File: src/rtl/prog_loader_pkg.sv
// prog_loader_pkg: shared FSM state type and framing constants.
// Optional checksum stage is selected by PROG_LOADER_CHECKSUM_EN.
package prog_loader_pkg;

    localparam int BYTES_PER_WORD = 4;
    localparam int HDR_BYTES      = 2;

    typedef enum logic [2:0] {
        HDR0,
        HDR1,
        DATA,
        WRITE,
        CSUM,
        DONE,
        ERR
    } loader_state_t;

endpackage

File: src/rtl/prog_loader_if.sv
// prog_loader_if: byte stream handshake plus instruction-memory write port.
// master = stream source / memory side, slave = loader.
interface prog_loader_if #(
    parameter int unsigned A_WIDTH = 32,
    parameter int unsigned D_WIDTH = 32
);

    logic               byte_valid;
    logic [7:0]         byte_data;
    logic               byte_ready;
    logic               mem_we;
    logic [A_WIDTH-1:0] mem_addr;
    logic [D_WIDTH-1:0] mem_wdata;

    modport master (
        output byte_valid,
        output byte_data,
        input  byte_ready,
        input  mem_we,
        input  mem_addr,
        input  mem_wdata
    );

    modport slave (
        input  byte_valid,
        input  byte_data,
        output byte_ready,
        output mem_we,
        output mem_addr,
        output mem_wdata
    );

endinterface

File: src/rtl/prog_loader_byte_packer.sv
// byte_packer: collects four stream bytes into a little-endian word.
// word/word_full include the byte being pushed this cycle.
module byte_packer
    import prog_loader_pkg::*;
(
    input  logic        clk,
    input  logic        rst_n,
    input  logic        clr,
    input  logic        push,
    input  logic [7:0]  din,
    output logic        word_full,
    output logic [31:0] word
);

    logic [1:0]  lane_q, lane_d;
    logic [31:0] sreg_q, sreg_d;

    // New bytes enter at the top so the first byte ends in bits [7:0]
    always_comb begin
        lane_d = lane_q;
        sreg_d = sreg_q;
        if (clr) begin
            lane_d = '0;
            sreg_d = '0;
        end else if (push) begin
            lane_d = lane_q + 2'd1;
            sreg_d = {din, sreg_q[31:8]};
        end
    end

    // Lane counter and shift register
    always_ff @(posedge clk or negedge rst_n) begin
        if (!rst_n) begin
            lane_q <= '0;
            sreg_q <= '0;
        end else begin
            lane_q <= lane_d;
            sreg_q <= sreg_d;
        end
    end

    assign word_full = push && !clr
                       && (lane_q == 2'(BYTES_PER_WORD - 1));
    assign word      = {din, sreg_q[31:8]};

endmodule

File: src/rtl/prog_loader.sv
// prog_loader: framed byte stream to instruction memory, CPU held in reset.
// Define PROG_LOADER_CHECKSUM_EN to require a trailing 8-bit sum byte.
module prog_loader
    import prog_loader_pkg::*;
#(
    parameter int unsigned        A_WIDTH   = 32,
    parameter int unsigned        D_WIDTH   = 32,
    parameter int unsigned        MEM_WORDS = 256,
    parameter logic [A_WIDTH-1:0] BASE_ADDR = '0
) (
    input  logic         clk,
    input  logic         rst_n,
    prog_loader_if.slave bus,
    input  logic         reload,
    output logic         cpu_rst,
    output logic         done,
    output logic         err
);

    loader_state_t state_q, state_d;

    logic [7:0]         hdr_lo_q, hdr_lo_d;
    logic [15:0]        count_q, count_d;
    logic [A_WIDTH-1:0] word_idx_q, word_idx_d;
`ifdef PROG_LOADER_CHECKSUM_EN
    logic [7:0]         csum_q, csum_d;
`endif

    logic               byte_ready_q, byte_ready_d;
    logic               mem_we_q, mem_we_d;
    logic [A_WIDTH-1:0] mem_addr_q, mem_addr_d;
    logic [D_WIDTH-1:0] mem_wdata_q, mem_wdata_d;
    logic               cpu_rst_q, cpu_rst_d;
    logic               done_q, done_d;
    logic               err_q, err_d;

    logic        accept;
    logic        take_reload;
    logic        push;
    logic        word_full;
    logic [31:0] word;
    logic [15:0] hdr_count;

    assign accept      = bus.byte_valid && byte_ready_q;
    assign take_reload = reload && (state_q == DONE || state_q == ERR);
    assign push        = accept && (state_q == DATA);
    assign hdr_count   = {bus.byte_data, hdr_lo_q};

    byte_packer u_packer (
        .clk       (clk),
        .rst_n     (rst_n),
        .clr       (take_reload),
        .push      (push),
        .din       (bus.byte_data),
        .word_full (word_full),
        .word      (word)
    );

    // State and datapath registers
    always_ff @(posedge clk or negedge rst_n) begin
        if (!rst_n) begin
            state_q    <= HDR0;
            hdr_lo_q   <= '0;
            count_q    <= '0;
            word_idx_q <= '0;
`ifdef PROG_LOADER_CHECKSUM_EN
            csum_q     <= '0;
`endif
        end else begin
            state_q    <= state_d;
            hdr_lo_q   <= hdr_lo_d;
            count_q    <= count_d;
            word_idx_q <= word_idx_d;
`ifdef PROG_LOADER_CHECKSUM_EN
            csum_q     <= csum_d;
`endif
        end
    end

    // Frame sequencing: header, data words, optional checksum, end state
    always_comb begin
        state_d    = state_q;
        hdr_lo_d   = hdr_lo_q;
        count_d    = count_q;
        word_idx_d = word_idx_q;
`ifdef PROG_LOADER_CHECKSUM_EN
        csum_d     = csum_q;
`endif
        unique case (state_q)
            HDR0: begin
                if (accept) begin
                    hdr_lo_d = bus.byte_data;
                    state_d  = HDR1;
                end
            end
            HDR1: begin
                if (accept) begin
                    count_d = hdr_count;
                    if (hdr_count == 16'd0) begin
`ifdef PROG_LOADER_CHECKSUM_EN
                        state_d = CSUM;
`else
                        state_d = DONE;
`endif
                    end else if (32'(hdr_count) > MEM_WORDS) begin
                        state_d = ERR;
                    end else begin
                        state_d = DATA;
                    end
                end
            end
            DATA: begin
`ifdef PROG_LOADER_CHECKSUM_EN
                if (accept) begin
                    csum_d = csum_q + bus.byte_data;
                end
`endif
                if (word_full) begin
                    state_d    = WRITE;
                    word_idx_d = word_idx_q + A_WIDTH'(1);
                end
            end
            WRITE: begin
                if (word_idx_q == A_WIDTH'(count_q)) begin
`ifdef PROG_LOADER_CHECKSUM_EN
                    state_d = CSUM;
`else
                    state_d = DONE;
`endif
                end else begin
                    state_d = DATA;
                end
            end
            CSUM: begin
`ifdef PROG_LOADER_CHECKSUM_EN
                if (accept) begin
                    state_d = (bus.byte_data == csum_q) ? DONE : ERR;
                end
`else
                state_d = HDR0;
`endif
            end
            DONE, ERR: begin
                if (reload) begin
                    state_d    = HDR0;
                    word_idx_d = '0;
`ifdef PROG_LOADER_CHECKSUM_EN
                    csum_d     = '0;
`endif
                end
            end
            default: state_d = HDR0;
        endcase
    end

    // Registered outputs follow the state being entered
    always_comb begin
        byte_ready_d = (state_d == HDR0) || (state_d == HDR1)
                    || (state_d == DATA) || (state_d == CSUM);
        mem_we_d     = (state_d == WRITE);
        cpu_rst_d    = (state_d != DONE);
        done_d       = (state_d == DONE);
        err_d        = (state_d == ERR);
        mem_addr_d   = mem_addr_q;
        mem_wdata_d  = mem_wdata_q;
        if (word_full) begin
            mem_addr_d  = BASE_ADDR + (word_idx_q << 2);
            mem_wdata_d = D_WIDTH'(word);
        end
    end

    // Output registers
    always_ff @(posedge clk or negedge rst_n) begin
        if (!rst_n) begin
            byte_ready_q <= 1'b0;
            mem_we_q     <= 1'b0;
            mem_addr_q   <= BASE_ADDR;
            mem_wdata_q  <= '0;
            cpu_rst_q    <= 1'b1;
            done_q       <= 1'b0;
            err_q        <= 1'b0;
        end else begin
            byte_ready_q <= byte_ready_d;
            mem_we_q     <= mem_we_d;
            mem_addr_q   <= mem_addr_d;
            mem_wdata_q  <= mem_wdata_d;
            cpu_rst_q    <= cpu_rst_d;
            done_q       <= done_d;
            err_q        <= err_d;
        end
    end

    assign bus.byte_ready = byte_ready_q;
    assign bus.mem_we     = mem_we_q;
    assign bus.mem_addr   = mem_addr_q;
    assign bus.mem_wdata  = mem_wdata_q;
    assign cpu_rst        = cpu_rst_q;
    assign done           = done_q;
    assign err            = err_q;

endmodule
File: src/flat_wrapper.sv
// flat-port wrapper written by rule: the top's interface ports become plain ports
module prog_loader_flat import prog_loader_pkg::*;
#(
    parameter int unsigned        A_WIDTH   = 32,
    parameter int unsigned        D_WIDTH   = 32,
    parameter int unsigned        MEM_WORDS = 256,
    parameter logic [A_WIDTH-1:0] BASE_ADDR = '0
)
  (clk, rst_n, reload, cpu_rst, done, err, bus_byte_valid, bus_byte_data, bus_byte_ready, bus_mem_we, bus_mem_addr, bus_mem_wdata);
  prog_loader_if #(.A_WIDTH(A_WIDTH), .D_WIDTH(D_WIDTH)) bus_i ();
  input  logic clk;
  input  logic rst_n;
  input  logic reload;
  output logic cpu_rst;
  output logic done;
  output logic err;
  input wire logic [$bits(bus_i.byte_valid)-1:0] bus_byte_valid;
  input wire logic [$bits(bus_i.byte_data)-1:0] bus_byte_data;
  output wire logic [$bits(bus_i.byte_ready)-1:0] bus_byte_ready;
  output wire logic [$bits(bus_i.mem_we)-1:0] bus_mem_we;
  output wire logic [$bits(bus_i.mem_addr)-1:0] bus_mem_addr;
  output wire logic [$bits(bus_i.mem_wdata)-1:0] bus_mem_wdata;
  assign bus_i.byte_valid = bus_byte_valid;
  assign bus_i.byte_data = bus_byte_data;
  assign bus_byte_ready = bus_i.byte_ready;
  assign bus_mem_we = bus_i.mem_we;
  assign bus_mem_addr = bus_i.mem_addr;
  assign bus_mem_wdata = bus_i.mem_wdata;
  prog_loader #(.A_WIDTH(A_WIDTH), .D_WIDTH(D_WIDTH), .MEM_WORDS(MEM_WORDS), .BASE_ADDR(BASE_ADDR)) u_core (.clk(clk), .rst_n(rst_n), .bus(bus_i), .reload(reload), .cpu_rst(cpu_rst), .done(done), .err(err));
endmodule
File: config.mk
export PLATFORM = asap7
export DESIGN_NAME = prog_loader_flat
export DESIGN_NICKNAME = d
export VERILOG_FILES = /design/src/rtl/prog_loader_pkg.sv /design/src/rtl/prog_loader_if.sv /design/src/rtl/prog_loader_byte_packer.sv /design/src/rtl/prog_loader.sv /design/src/flat_wrapper.sv
export SDC_FILE = /design/constraint.sdc
export NUM_CORES = 1
export LEC_CHECK = 0
export BUFFER_PORTS_ARGS = -buffer_cell BUFx2_ASAP7_75t_R
export CORE_UTILIZATION = 55
export CORNER = TC
export DETAILED_ROUTE_END_ITERATION = 12
export HOLD_SLACK_MARGIN = 3.0
export PLACE_DENSITY = 0.77
export SLEW_MARGIN = 20
export SYNTH_ARGS = -nofsm -noshare
export SYNTH_HDL_FRONTEND = slang
export SYNTH_HIERARCHICAL = 1
export SYNTH_MINIMUM_KEEP_SIZE = 0
export SYNTH_SLANG_ARGS = --single-unit
File: constraint.sdc
# times in ps, capacitances in fF
create_clock -name clk -period 630 [get_ports clk]
set_clock_uncertainty 15 [all_clocks]
set_input_delay 126 -clock clk [delete_from_list [all_inputs] [get_ports clk]]
set_output_delay 126 -clock clk [all_outputs]
set_load 10 [all_outputs]
# Word-level counts from Yosys, hierarchy flattened
# Cells that the tools add are included.
[totals]
latch_bits = 0
ff_bits = 160
ram_bits = 0
rom_bits = 0
mem_count = 0
inputBits = 12
[op_classes]
div = 0
shift = 0
reduce_logical = 19
n_mul = 0
n_addsub = 2
eq_ne = 16
mux = 15
n_bitwise = 0
magnitude_cmp = 1
[op_table]
columns = ["operator", "count"]
rows = [
  ["32-bit 2-to-1 mux", 4],
  ["32-bit one-hot mux with 2 select lines", 1],
  ["32-bit by 1-bit adder with 32-bit output, second input constant", 1],
  ["32-bit by 16-bit == test with 1-bit output", 1],
  ["3-bit 2-to-1 mux", 7],
  ["16-bit by 9-bit > comparator with 1-bit output, second input constant", 1],
  ["16-bit zero test", 1],
  ["3-bit == test, second input constant", 5],
  ["3-bit one-hot mux with 5 select lines", 1],
  ["3-bit by 2-bit == test with 1-bit output, second input constant", 4],
  ["3-bit by 1-bit == test with 1-bit output, second input constant", 2],
  ["3-bit zero test", 2],
  ["1-bit logical AND", 5],
  ["1-bit logical OR", 4],
  ["2-bit 2-to-1 mux", 2],
  ["2-bit != test, second input constant", 2],
  ["2-bit AND reduction", 2],
  ["2-bit nonzero test", 2],
  ["3-bit != test, second input constant", 1],
  ["3-bit AND reduction", 1],
  ["2-bit by 1-bit adder with 2-bit output, second input constant", 1],
  ["2-bit == test, second input constant", 1],
  ["2-bit OR reduction", 1],
  ["1-bit zero test", 1],
]

# Longest topological paths before layout
# Gate-level depths: netlist of run 1.
[logic_depth]
depth_word = 12
mapped_depth = 14
mapped_depth_nobuf = 11

# Modules after synthesis
# The synthesis of run 1 kept the hierarchy.
[modules_own_cells]
columns = ["module", "seq_area_each_um2", "cells_each", "area_each_um2", "n_inst"]
rows = [
  ["prog_loader", 47.764, 602, 90.615, 1],
  ["byte_packer", 9.856, 123, 18.400, 1],
]

# Least setup slack after synthesis of run 1
# OpenSTA, ideal clock, no wires.
[synth_timing]
path_type = "input to register"
start = "input port reload"
end = "register u_core.word_idx_q[7]"
path_buffers = 3
setup_ps = 18.8
arrival_ps = 494.5
path_stages = 13
slack_ps = 101.7
path_cell_list = "INVx1 OR3x1 BUFx2 INVx1 OR4x1 INVx1 INVx1 OA33x2 BUFx3 BUFx4f OR4x1 XOR2x2 AND2x2"
[synth_via]
elab_chain_cells = 6
elab_cells_between_ends = 7
[synth_rtl]
columns = ["element", "line_no", "rtl"]
rows = [
  ["start, declared", "flat_wrapper.sv:13", "input logic reload;"],
  ["1-bit logical AND", "prog_loader.sv:45", "assign take_reload = reload && (state_q == DONE || state_q == ERR);"],
  ["named net u_core.take_reload", "prog_loader.sv:38", "logic take_reload;"],
  ["1-bit zero test", "prog_loader_byte_packer.sv:42", "assign word_full = push && !clr"],
  ["1-bit logical AND", "prog_loader_byte_packer.sv:42", ""],
  ["1-bit logical AND", "prog_loader_byte_packer.sv:43", "&& (lane_q == 2'(BYTES_PER_WORD - 1));"],
  ["named net u_core.word_full", "prog_loader.sv:40", "logic word_full;"],
  ["2-bit != test (no source line)", "-", ""],
  ["3-bit AND reduction (no source line)", "-", ""],
  ["end signal, assigned", "prog_loader.sv:73", "word_idx_q <= word_idx_d;"],
  ["end, declared", "prog_loader.sv:24", "logic [A_WIDTH-1:0] word_idx_q, word_idx_d;"],
]
# The timed path passes the listed nets, and every way through them passes these cells.
# A chain may end at the register's enable or synchronous reset.

# Final worst setup path of run 1
[layout_timing]
start = "register u_core.state_q[1]"
end = "register u_core.word_idx_q[25]"
[layout_via]
elab_cells_between_ends = 15
[layout_rtl]
columns = ["element", "line_no", "rtl"]
rows = [
  ["start, declared", "prog_loader.sv:20", "loader_state_t state_q, state_d;"],
  ["start signal, assigned", "prog_loader.sv:70", "state_q <= state_d;"],
  ["3-bit by 2-bit == test with 1-bit output", "prog_loader.sv:46", "assign push = accept && (state_q == DATA);"],
  ["1-bit logical AND", "prog_loader.sv:46", ""],
  ["named net u_core.push", "prog_loader.sv:39", "logic push;"],
  ["1-bit logical AND", "prog_loader_byte_packer.sv:42", ""],
  ["1-bit logical AND", "prog_loader_byte_packer.sv:43", ""],
  ["named net u_core.word_full", "prog_loader.sv:40", ""],
  ["2-bit != test (no source line)", "-", ""],
  ["3-bit AND reduction (no source line)", "-", ""],
]
# The timed path passes the listed nets, and every way through them passes these cells.

==> out/qor.csv, run 1 <==
stage;metric;value;unit
run_status;status;finished, final reports clean;
floorplan;initial_utilization;0.564;
final_layout;diodes;0;
min_path;hp-class;primary input to async pin;
timing;rsz0062_at_grt;no;
global_route;grt_pass1_wl;3110;um
place;portBuffers;78;
logic_synthesis;synth_flop_cell;DFFASRHQNx1;
logic_synthesis;netlist.area_leader.share;0.529;
floorplan;rows;51;
critical_path;path_cells;INVx1, AND4x1, INVx11, OR4x1, INVx3, INVx1, OA33x2, NOR3x1, AND4x1, OA211x2;
timing;hold_viol;0;
clock_network;h-tree-depth;4;
timing;period_share;0.818;
logic_synthesis;ys_top_cells_by_area;DFFASRHQNx1 (53%), NAND2x1 (6.1%), INVx1 (4.4%), OA21x2 (4.1%), AND2x2 (3.8%);
critical_path;critPathMaxFanout;19;
clock_network;ctsResizeCount;0;
routing;post_drt_wl_per_cell;1.85;um
clock_network;cts_hold_buffers;0;
critical_path;timing.rr.start;u_core/state_q[1];
timing;drv_slew;0;
final_layout;layout.nets;939;
clock_network;numCtsBuffers;17;
clock_network;tritoncts;built;
global_route;grt_max_degree;100;
global_route;grt_usage;0.0918;
logic_synthesis;syn_area;109;sq um
timing;max_freq;1940;MHz
pwr;powerDensity;11400;mW/mm^2
routing;drc;0;
critical_path;critPathCaptureType;register;
global_route;grt_overflow;0;
critical_path;crit_arrival;564;ps
final_layout;fillers;1032;
logic_synthesis;ys_seq_area_frac;0.529;
routing;drtAntennaViolNets;0;
final_layout;area_growth;15.8;%
logic_synthesis;ys_types;39;
timing;finalSetupTns;0;ps
global_route;grt_pass1_vias;6251;
clock_network;cts_buffer_depth;2;
critical_path;crit_path_start_kind;register;
clock_network;clock-root-buffer;BUFx4;
clock_network;cts_setup_buffers;0;
final_layout;post-route-util;0.653;
job;max_cap_violations;0;
clock_network;numClockSinks;152;
routing;vias;7018;
floorplan;die_h;16.1;um
critical_path;critPathKind;register to register;
routing;via_per_inst;6.74;
routing;drt_iter0_markers;240;
logic_synthesis;syn-instance-count;725;
clock_network;clkTransAtPathRegs;15;ps
critical_path;critPathRequiredTime;679;ps
logic_synthesis;synth-async-reset-ratio;1.00;
critical_path;critPathLaunch;u_core/state_q[1];
pwr;power_leakage;86.9;nW
logic_synthesis;avgSynthCellArea;0.150;sq um
logic_synthesis;yosysWarnings;34;
floorplan;die_x;16.1;um
logic_synthesis;synth_area_leader_cell;DFFASRHQNx1;
critical_path;crit_path_top_delay_cell;DFFASRHQNx1;
routing;wirelength;1930;um
critical_path;max_stage_delay;83;ps
timing;setup-violations-final;0;
floorplan;num_io_pins;81;
floorplan;die_area;259;sq um
final_layout;mostFrequentLayoutCells;DFFASRHQNx1 (152), TIEHIx1 (152), INVx1 (108);
place;place_hpwl;1340;um
timing;tightest_slew;231;ps
final_layout;final_layout_size_suffix_gt1_frac;0.300;
clock_network;insertion_delay;84;ps
routing;dr.pass1.iters;4;
floorplan;core-area;193;sq um
pwr;vdd_drop_max;3.21;mV
timing;slew_headroom;0.277;
logic_synthesis;yosys_register_bits;152;
place;gp_congestion;0.553;
timing;period_minus_slack;515;ps
## worst max-delay path: cells and delay by family, from the launching register on
family	cells	cell delay, ps
buf+inv	4	85
flops	1	83
simple gates	4	208
compound gates	2	95
## cells by family after synthesis
family | Yosys count | share of synthesized area
AO/OA/AOI/OAI | 150 | 0.150
buffers and inverters | 163 | 0.0876
AND/OR/NAND/NOR | 232 | 0.196
XOR/XNOR | 25 | 0.0369
flip-flops | 152 | 0.529
other | 3 | 0.00120
## cell usage after synthesis, types with 2 or more instances
library cell and instances:
AND3x2 2, AOI211x1 5, OA211x2 31, AND4x1 13
AND2x2 47, XNOR2x2 19, OR5x1 4, OR3x1 24
NOR3x1 3, OR4x1 19, BUFx6f 3, TIEHIx1 2
AND3x1 16, NOR2x1 13, OA21x2 44, AO21x1 44
BUFx2 41, BUFx3 6, AOI21x1 10, OAI21x1 8
INVx1 109, DFFASRHQNx1 152, OR2x2 10, AND5x1 2
AO32x1 2, BUFx12f 2, NAND2x1 76, AOI221x1 3
XOR2x2 5
## state kept, by name (all words and copies together), names as in the netlist
register,flops
u_core/state_q,3
u_core/bus.mem_we,1
u_core/word_idx_q,32
u_core/hdr_lo_q,8
u_core/cpu_rst,1
u_core/err,1
u_core/bus.mem_addr,30
u_core/u_packer/lane_q,2
u_core/done,1
u_core/bus.byte_ready,1
u_core/u_packer/sreg_q,24
u_core/count_q,16
u_core/bus.mem_wdata,32
## routing by layer
metal  vias up  wire length [um]  track usage  share of wire
M1        2600                 -            -              -
M3         438               930        0.167           0.48
M6           0                 0            0              0
M2        3920               751        0.237           0.39
M7           -                 0            0              0
M4          60               207       0.0297           0.11
M5           0                38       0.0211          0.020
## area by class of cell
type | count | area (sq um) | area share
clock buffers | 29 | 5.44 | 0.0431
clock inverters | 3 | 0.219 | 0.00173
inverters | 110 | 4.99 | 0.0395
multi-input cells | 407 | 41.7 | 0.331
flip-flops and latches | 152 | 57.6 | 0.457
well taps | 102 | 2.97 | 0.0236
tie cells | 154 | 6.74 | 0.0534
repair buffers | 85 | 6.50 | 0.0515
## through the flow
step	total power [mW]	worst slack, ps	std cells	hold slack [ps]	instance area [sq um]
after floorplan	1.07	102	876	43.1	116
after global placement	1.15	88.1	1010	45.6	121
after detailed placement	1.16	83.6	1010	45.4	121
after CTS	1.44	114	1042	45.0	126
after global routing	1.48	101	1042	39.8	126
final	1.43	115	1042	41.0	126
## power by group
group          switching, mW  internal [mW]
Combinational          0.378          0.245
Sequential            0.0961          0.434
Clock                  0.105          0.176
Total                  0.580          0.855
## final timing paths
kind,end,slack (ps),depth (start not counted)
hold / removal,u_core/bus.mem_addr[29],41,1
min in group clk,u_core/count_q[2],45,1
max in group asynchronous,u_core/bus.mem_wdata[29],404,2
setup / recovery,u_core/word_idx_q[25],115,10
hold reg to reg,u_core/count_q[2],45,1
setup reg to reg,u_core/word_idx_q[25],115,10
No activity file was read; power rests on OpenSTA's default activity.
==> run 2: changes to the inputs <==
--- a/config.mk
+++ b/config.mk
@@ -5,12 +5,13 @@
 export SDC_FILE = /design/constraint.sdc
 export NUM_CORES = 1
 export LEC_CHECK = 0
+export ABC_AREA = 1
 export BUFFER_PORTS_ARGS = -buffer_cell BUFx2_ASAP7_75t_R
-export CORE_UTILIZATION = 55
+export CORE_UTILIZATION = 54
 export CORNER = TC
 export DETAILED_ROUTE_END_ITERATION = 12
 export HOLD_SLACK_MARGIN = 3.0
-export PLACE_DENSITY = 0.77
+export PLACE_DENSITY = 0.78
 export SLEW_MARGIN = 20
 export SYNTH_ARGS = -nofsm -noshare
 export SYNTH_HDL_FRONTEND = slang
==> constraint.sdc (replaced) <==
# times in ps, capacitances in fF
create_clock -name clk -period 440 [get_ports clk]
set_clock_uncertainty 15 [all_clocks]
set_input_delay 88 -clock clk [delete_from_list [all_inputs] [get_ports clk]]
set_output_delay 88 -clock clk [all_outputs]
set_load 10 [all_outputs]
==> run 2 against run 1 <==
  * The run now ends with slew limit, setup timing unresolved
  * Clock power increased by 35%
  * Synthesized cell count increased by 18%
  * Sequential cell count unchanged
  * Non-clock buffer count increased by 5
  * Synthesized area increased by 8.6%
  * Sequential power increased by 47%
  * Critical path type unchanged
==> out/qor.csv, run 2 <==
stage;metric;value;unit;change
logic_synthesis;synth_flop_cell;DFFASRHQNx1;;
timing;tightest_slew;469;ps;+237 ps
global_route;grt_overflow;0;;unchanged
timing;hold_slack;6.71;ps;-34.3 ps
routing;vias;7603;;+8.3%
pwr;power;2.20;mW;+53%
routing;drc;0;;unchanged
critical_path;r2r_slack;-57;ps;-171 ps
timing;worst_slack;-56.6;ps;-171 ps
global_route;grt_usage;0.0942;;+0.00241
floorplan;num_io_pins;81;;unchanged
place;place_hpwl;1560;um;+16%
logic_synthesis;ys_seq_area_frac;0.487;;-0.0418
clock_network;clkTransAtPathRegs;16;ps;about the same
critical_path;crit_arrival;558;ps;-6 ps
logic_synthesis;synth-async-reset-ratio;1.00;;unchanged
logic_synthesis;ys_types;31;;-21%
routing;drt_iter0_markers;153;;-36%
place;place_inst;1166;;+15%
critical_path;crit_path_start_kind;register;;
job;max_cap_violations;0;;unchanged
floorplan;die_h;16.8;um;+4.5%
final_layout;mostFrequentLayoutCell;NOR2x1;;
logic_synthesis;ys_top_cells_by_area;DFFASRHQNx1 (49%), NOR2x1 (13%), AO21x1 (7.5%), INVx1 (5.8%), NAND2x1 (4.7%);;
clock_network;numClockSinks;152;;unchanged
clock_network;clock-root-buffer;BUFx4;;
routing;post_drt_wl_per_cell;1.75;um;-5.1%
logic_synthesis;avgSynthCellArea;0.138;sq um;-7.9%
pwr;vdd_drop_max;5.63;mV;+75%
routing;dr.pass1.iters;4;;unchanged
clock_network;numCtsBuffers;17;;unchanged
floorplan;initial_utilization;0.551;;-0.0131
min_path;hp-class;primary input to async pin;;
timing;hold_viol;0;;unchanged
critical_path;ff2ff_path_depth;10;;unchanged
global_route;grt_max_degree;119;;+19%
logic_synthesis;synth_area_leader_cell;DFFASRHQNx1;;
timing;slew_headroom;-0.464;;-0.741
critical_path;critPathCaptureType;register;;
run_status;status;complete, but fails checks;;
place;gp_congestion;0.619;;+12%
clock_network;h-tree-depth;4;;unchanged
timing;rsz0062_at_grt;no;;
logic_synthesis;syn_area;118;sq um;+8.6%
clock_network;insertion_delay;85;ps;about the same
pwr;power_leakage;86.8;nW;-0.16%
timing;period_minus_slack;497;ps;-18.7 ps
timing;period_share;1.13;;+0.311
final_layout;fin_area;138;sq um;+9.2%
clock_network;tritoncts;built;;
logic_synthesis;syn-instance-count;855;;+18%
final_layout;fillers;1144;;+11%
pwr;powerDensity;15900;mW/mm^2;+40%
logic_synthesis;netlist.area_leader.share;0.487;;-0.0418
timing;drv_slew;94;;+94
critical_path;r2r_end;u_core/bus.mem_wdata[26];;
critical_path;critPathRequiredTime;502;ps;-177 ps
logic_synthesis;yosysWarnings;34;;unchanged
floorplan;core-area;215;sq um;+11%
routing;via_per_inst;6.34;;-5.9%
final_layout;diodes;0;;unchanged
global_route;grt_pass1_vias;7026;;+12%
place;portBuffers;78;;unchanged
timing;max_freq;2010;MHz;+3.8%
final_layout;area_growth;16.4;%;
critical_path;critPathKind;register to register;;
logic_synthesis;yosys_register_bits;152;;unchanged
clock_network;cts_buffer_depth;2;;unchanged
routing;wirelength;2100;um;+9.2%
global_route;grt_pass1_wl;3430;um;+10%
timing;setup-violations-final;39;;+39
final_layout;layout.nets;1091;;+16%
final_layout;post-route-util;0.641;;-0.0118
final_layout;mostFrequentLayoutCells;NOR2x1 (170), INVx1 (155), DFFASRHQNx1 (152), TIEHIx1 (152), AO21x1 (101);;
final_layout;final_layout_size_suffix_gt1_frac;0.170;;-0.130
place;placed_area;132;sq um;+9.4%
floorplan;rows;54;;+5.9%
place;place_worst_setup_slack;10.9;ps;-72.8 ps
floorplan;die_x;16.8;um;+4.5%
critical_path;timing.rr.start;u_core/state_q[1];;
final_layout;layout.cells.non_filler;1200;;+15%
run_status;violations;slew limit, setup timing;;
floorplan;die_area;282;sq um;+9.2%
timing;finalSetupTns;-1224;ps;-1224 ps
logic_synthesis;yosys-top-cells-count;NOR2x1 (171), INVx1 (158), DFFASRHQNx1 (152), AO21x1 (101), NAND2x1 (63);;
critical_path;critPathMaxFanout;118;;+99
routing;drtAntennaViolNets;0;;unchanged
logic_synthesis;yosysMostFrequentCell;NOR2x1;;
## run 2: cell count changes in the layout (fill, tap and decap cells not counted), sizes merged, moves of 17 or more
cell	change
OA211	-31
OAI22	+24
INV	+58
OAI21	+17
AND2	-30
OR3	-21
OA21	-40
OR4	-20
AO21	+57
NOR2	+164
## run 2: final cells by class
class	instances	area (sq um)	area share
Sequential cell	152	57.6	0.418
Multi-Input combinational cell	501	50.3	0.365
Inverter	163	7.33	0.0532
Timing Repair Buffer	90	6.97	0.0506
Tie cell	154	6.74	0.0489
Clock buffer	22	4.23	0.0307
Tap cell	108	3.15	0.0229
Clock inverter	10	1.43	0.0104
## run 2: worst max-delay path by stage
stage	start	endpoint	slack (ps)	cells past startpoint
floorplan	u_core/state_q[0]	u_core/word_idx_q[20]	-23	17
global placement	u_core/state_q[1]	u_core/word_idx_q[16]	20	14
detailed placement	u_core/state_q[1]	u_core/word_idx_q[24]	11	15
CTS	u_core/state_q[1]	u_core/word_idx_q[24]	8	15
global route	u_core/state_q[1]	u_core/word_idx_q[24]	2	15
finish	u_core/state_q[1]	u_core/bus.mem_wdata[26]	-57	10
## run 2: logic make-up after synthesis
logic type             synth area share
AND/OR/NAND/NOR                   0.245
buffers and inverters            0.0884
AO/OA/AOI/OAI                     0.154
flip-flops                        0.487
XOR/XNOR                         0.0244
other                           0.00111
## run 2: critical path: stages, from the launching register on
cell and delay, ps:
DFFASRHQNx1 73, AND2x4 31, NOR2x2 18, NAND2x2 22
NOR2x2 19, INVx5 12, NAND2x2 11, NOR2x2 16
BUFx6f 34, NOR2x1 56, AO21x1 32
## run 2: report_power, final
group,internal [mW],switching (mW),leakage (nW)
Sequential,0.613,0.163,25.7
Clock,0.210,0.170,7.48
Combinational,0.369,0.670,53.6
Total,1.19,1.00,86.8
## run 2: layer usage
| layer | share of wire | track usage | routed length (um) |
|---|---|---|---|
| M7 | 0 | 0 | 0 |
| M6 | 0 | 0 | 0 |
| M5 | 0.020 | 0.0206 | 42 |
| M4 | 0.091 | 0.0264 | 191 |
| M3 | 0.52 | 0.194 | 1090 |
| M2 | 0.37 | 0.221 | 781 |
## run 2: timing repair
| action | in CTS | in global routing |
|---|---|---|
| setup endpoints to repair | 0 | 9 |
| resized for setup | 0 | 2 |
| hold buffers | 0 | 0 |
| setup buffers | 0 | 2 |
==> run 3: changes to the inputs <==
--- a/config.mk
+++ b/config.mk
@@ -7,11 +7,12 @@
 export LEC_CHECK = 0
 export ABC_AREA = 1
 export BUFFER_PORTS_ARGS = -buffer_cell BUFx2_ASAP7_75t_R
-export CORE_UTILIZATION = 54
+export CORE_UTILIZATION = 55
 export CORNER = TC
 export DETAILED_ROUTE_END_ITERATION = 12
 export HOLD_SLACK_MARGIN = 3.0
-export PLACE_DENSITY = 0.78
+export MAX_ROUTING_LAYER = M5
+export PLACE_DENSITY = 0.76
 export SLEW_MARGIN = 20
 export SYNTH_ARGS = -nofsm -noshare
 export SYNTH_HDL_FRONTEND = slang
==> constraint.sdc (replaced) <==
# times in ps, capacitances in fF
create_clock -name clk -period 636 [get_ports clk]
set_clock_uncertainty 15 [all_clocks]
set_input_delay 127.2 -clock clk [delete_from_list [all_inputs] [get_ports clk]]
set_output_delay 127.2 -clock clk [all_outputs]
set_load 10 [all_outputs]
==> run 3 against run 2 <==
  * The flow now finishes without violations
  * First-iteration DRC count increased by 65%
  * Clock-buffer cell count shrank 2
  * Final cell count fell by 0.42%
  * Critical path depth is 4 higher
  * Die area down 1.6%
  * Clock power down 32%
  * Register-to-register slack improved by 190 ps
  * Critical endpoint is now u_core/word_idx_q[17]
  * Largest cell class unchanged
  * Highest routed layer unchanged
==> out/qor.csv, run 3 (synthesis results as in run 2) <==
stage;metric;value;unit;change
pwr;power_leakage;87.5;nW;+0.81%
timing;finalSetupTns;0;ps;+1224 ps
pwr;power;1.51;mW;-31%
min_path;hp-class;register to register;;
timing;tightest_slew;181;ps;-287 ps
clock_network;numClockSinks;152;;unchanged
floorplan;die_h;16.7;um;-0.80%
run_status;status;finished, final reports clean;;
floorplan;rows;54;;unchanged
timing;rsz0062_at_grt;no;;
final_layout;fin_area;138;sq um;+0.18%
routing;vias;7475;;-1.7%
critical_path;r2r_end;u_core/word_idx_q[17];;
pwr;seq_power_share;0.355;;about the same
place;portBuffers;78;;unchanged
critical_path;critPathMaxFanout;11;;-91%
floorplan;die_x;16.7;um;-0.80%
final_layout;layout.nets;1086;;-0.46%
place;place_inst;1161;;-0.43%
critical_path;crit_top_cell;NOR2x2;;
pwr;intPower;0.812;mW;-32%
routing;via_per_inst;6.26;;-1.3%
clock_network;cts_setup_buffers;0;;unchanged
clock_network;clock-root-buffer;BUFx4;;
global_route;grt_overflow;0;;unchanged
final_layout;final_layout_size_suffix_gt1_frac;0.161;;-0.00934
final_layout;mostFrequentLayoutCells;NOR2x1 (171), INVx1 (158), DFFASRHQNx1 (152), TIEHIx1 (152), AO21x1 (101);;
clock_network;tritoncts;built;;
global_route;grt_usage;0.123;;+0.0291
place;placed_area;131;sq um;-0.53%
timing;period_share;0.793;;-0.336
critical_path;crit_arrival;552;ps;-6 ps
routing;drt_iter0_markers;252;;+65%
job;max_cap_violations;0;;unchanged
pwr;switchingPower;0.698;mW;-30%
global_route;grt_max_degree;119;;unchanged
routing;wirelength;2110;um;+0.33%
clock_network;insertion_delay;85;ps;about the same
routing;post_drt_wl_per_cell;1.77;um;+0.75%
timing;worst_slack;132;ps;+188 ps
timing;max_freq;1980;MHz;-1.5%
min_path;hold_depth;1;;
timing;hold_viol;0;;unchanged
global_route;grt_pass1_wl;3420;um;-0.32%
critical_path;critPathBufInv;3;;+1
place;gp_congestion;0.643;;+3.9%
pwr;switching_share;0.462;;+0.00537
pwr;powerDensity;10900;mW/mm^2;-31%
routing;drc;0;;unchanged
clock_network;ctsResizeCount;0;;unchanged
critical_path;crit_path_start_kind;register;;
floorplan;core-area;213;sq um;-0.73%
routing;wl_m4;159;um;-17%
routing;m2Wirelength;812;um;+4.0%
routing;routed.top_layer;M5;;
final_layout;mostFrequentLayoutCell;NOR2x1;;
timing;period_minus_slack;504;ps;+7.69 ps
routing;dr_wl_m3;1090;um;about the same
final_layout;layout.cells.non_filler;1195;;-0.42%
critical_path;crit_path_top_delay_cell;DFFASRHQNx1;;
final_layout;area_growth;16.6;%;
timing;slew_headroom;0.433;;+0.898
final_layout;diodes;0;;unchanged
critical_path;critPathLaunch;u_core/state_q[0];;
critical_path;crit_family;simple AND/OR/NAND/NOR gates;;
timing;setup-violations-final;0;;-100%
routing;drtAntennaViolNets;0;;unchanged
global_route;grt_pass1_vias;6999;;-0.38%
pwr;vdd_drop_max;4.05;mV;-28%
final_layout;fillers;1150;;+0.52%
critical_path;r2r_slack;132;ps;+188 ps
clock_network;cts_hold_buffers;0;;unchanged
critical_path;critPathKind;register to register;;
pwr;clkPwrFrac;0.172;;about the same
critical_path;path_cells;AND2x4, NOR2x2, NAND2x1, NOR2x1, INVx3, NAND2x2, NOR2x2, INVx1, OR3x1, NAND2x2, INVx2, NOR2x2, OAI21x1, AOI21x1;;
clock_network;cts_buffer_depth;2;;unchanged
pwr;power_frac_comb;0.473;;about the same
clock_network;h-tree-depth;4;;unchanged
timing;drv_slew;0;;-100%
critical_path;critPathCaptureType;register;;
floorplan;die_area;278;sq um;-1.6%
clock_network;numCtsBuffers;17;;unchanged
critical_path;ff2ff_path_depth;14;;+4
floorplan;initial_utilization;0.555;;+0.00406
min_path;whs_endpoint;u_core/u_packer/sreg_q[10];;
floorplan;num_io_pins;81;;unchanged
place;place_worst_setup_slack;101;ps;+90.2 ps
critical_path;critPathRequiredTime;683;ps;+182 ps
clock_network;clkTransAtPathRegs;19;ps;+3 ps
place;place_hpwl;1530;um;-1.7%
min_path;hold_path.startpoint;u_core/u_packer/sreg_q[10];;
routing;dr.pass1.iters;5;;+1
critical_path;max_stage_delay;79;ps;+5 ps
critical_path;timing.rr.start;u_core/state_q[0];;
-- run 3: changes by cell type in the layout (fill, tap and decap cells not counted), sizes merged --
cell / before / now
BUF: 112 / 105
CKINVDC: 2 / 4
-- run 3: power groups by stage --
stage / combinational [mW] / sequential [mW] / clock [mW]
3_5_place_dp: 0.713 / 0.543 / 0
4_1_cts: 0.715 / 0.537 / 0.261
3_3_place_gp: 0.709 / 0.542 / 0
5_1_grt: 0.742 / 0.545 / 0.272
6_report: 0.714 / 0.537 / 0.260
2_1_floorplan: 0.626 / 0.520 / 0
-- run 3: area by class of cell --
type,count,area [sq um],area share
clock buffers,20,3.85,0.0279
tie cells,154,6.74,0.0488
inverters,163,7.25,0.0525
flip-flops and latches,152,57.6,0.418
repair buffers,85,7.14,0.0518
well taps,108,3.15,0.0228
clock inverters,12,2.10,0.0152
multi-input cells,501,50.2,0.363
-- run 3: how the worst max path moves through the flow --
| stage | cells after the start | slack [ps] | endpoint |
|---|---|---|---|
| 2_1_floorplan | 16 | 120 | u_core/word_idx_q[16] |
| 3_3_place_gp | 12 | 108 | u_core/word_idx_q[17] |
| 3_5_place_dp | 12 | 101 | u_core/word_idx_q[17] |
| 4_1_cts | 14 | 136 | u_core/word_idx_q[17] |
| 5_1_grt | 14 | 113 | u_core/word_idx_q[17] |
| 6_report | 14 | 132 | u_core/word_idx_q[17] |
-- run 3: metal layers --
metal	global-route usage	vias to the layer above
M1	-	2904
M2	0.224	4138
M3	0.195	371
M4	0.0216	62
M5	0.0221	0
M6	-	0
M7	-	-
-- run 3: metrics by stage --
stage,hold slack [ps],util
floorplan,39.1,-
global placement,41.2,0.615
detailed placement,41.6,0.615
CTS,41.1,0.643
global route,42.9,0.647
finish,40.5,0.647
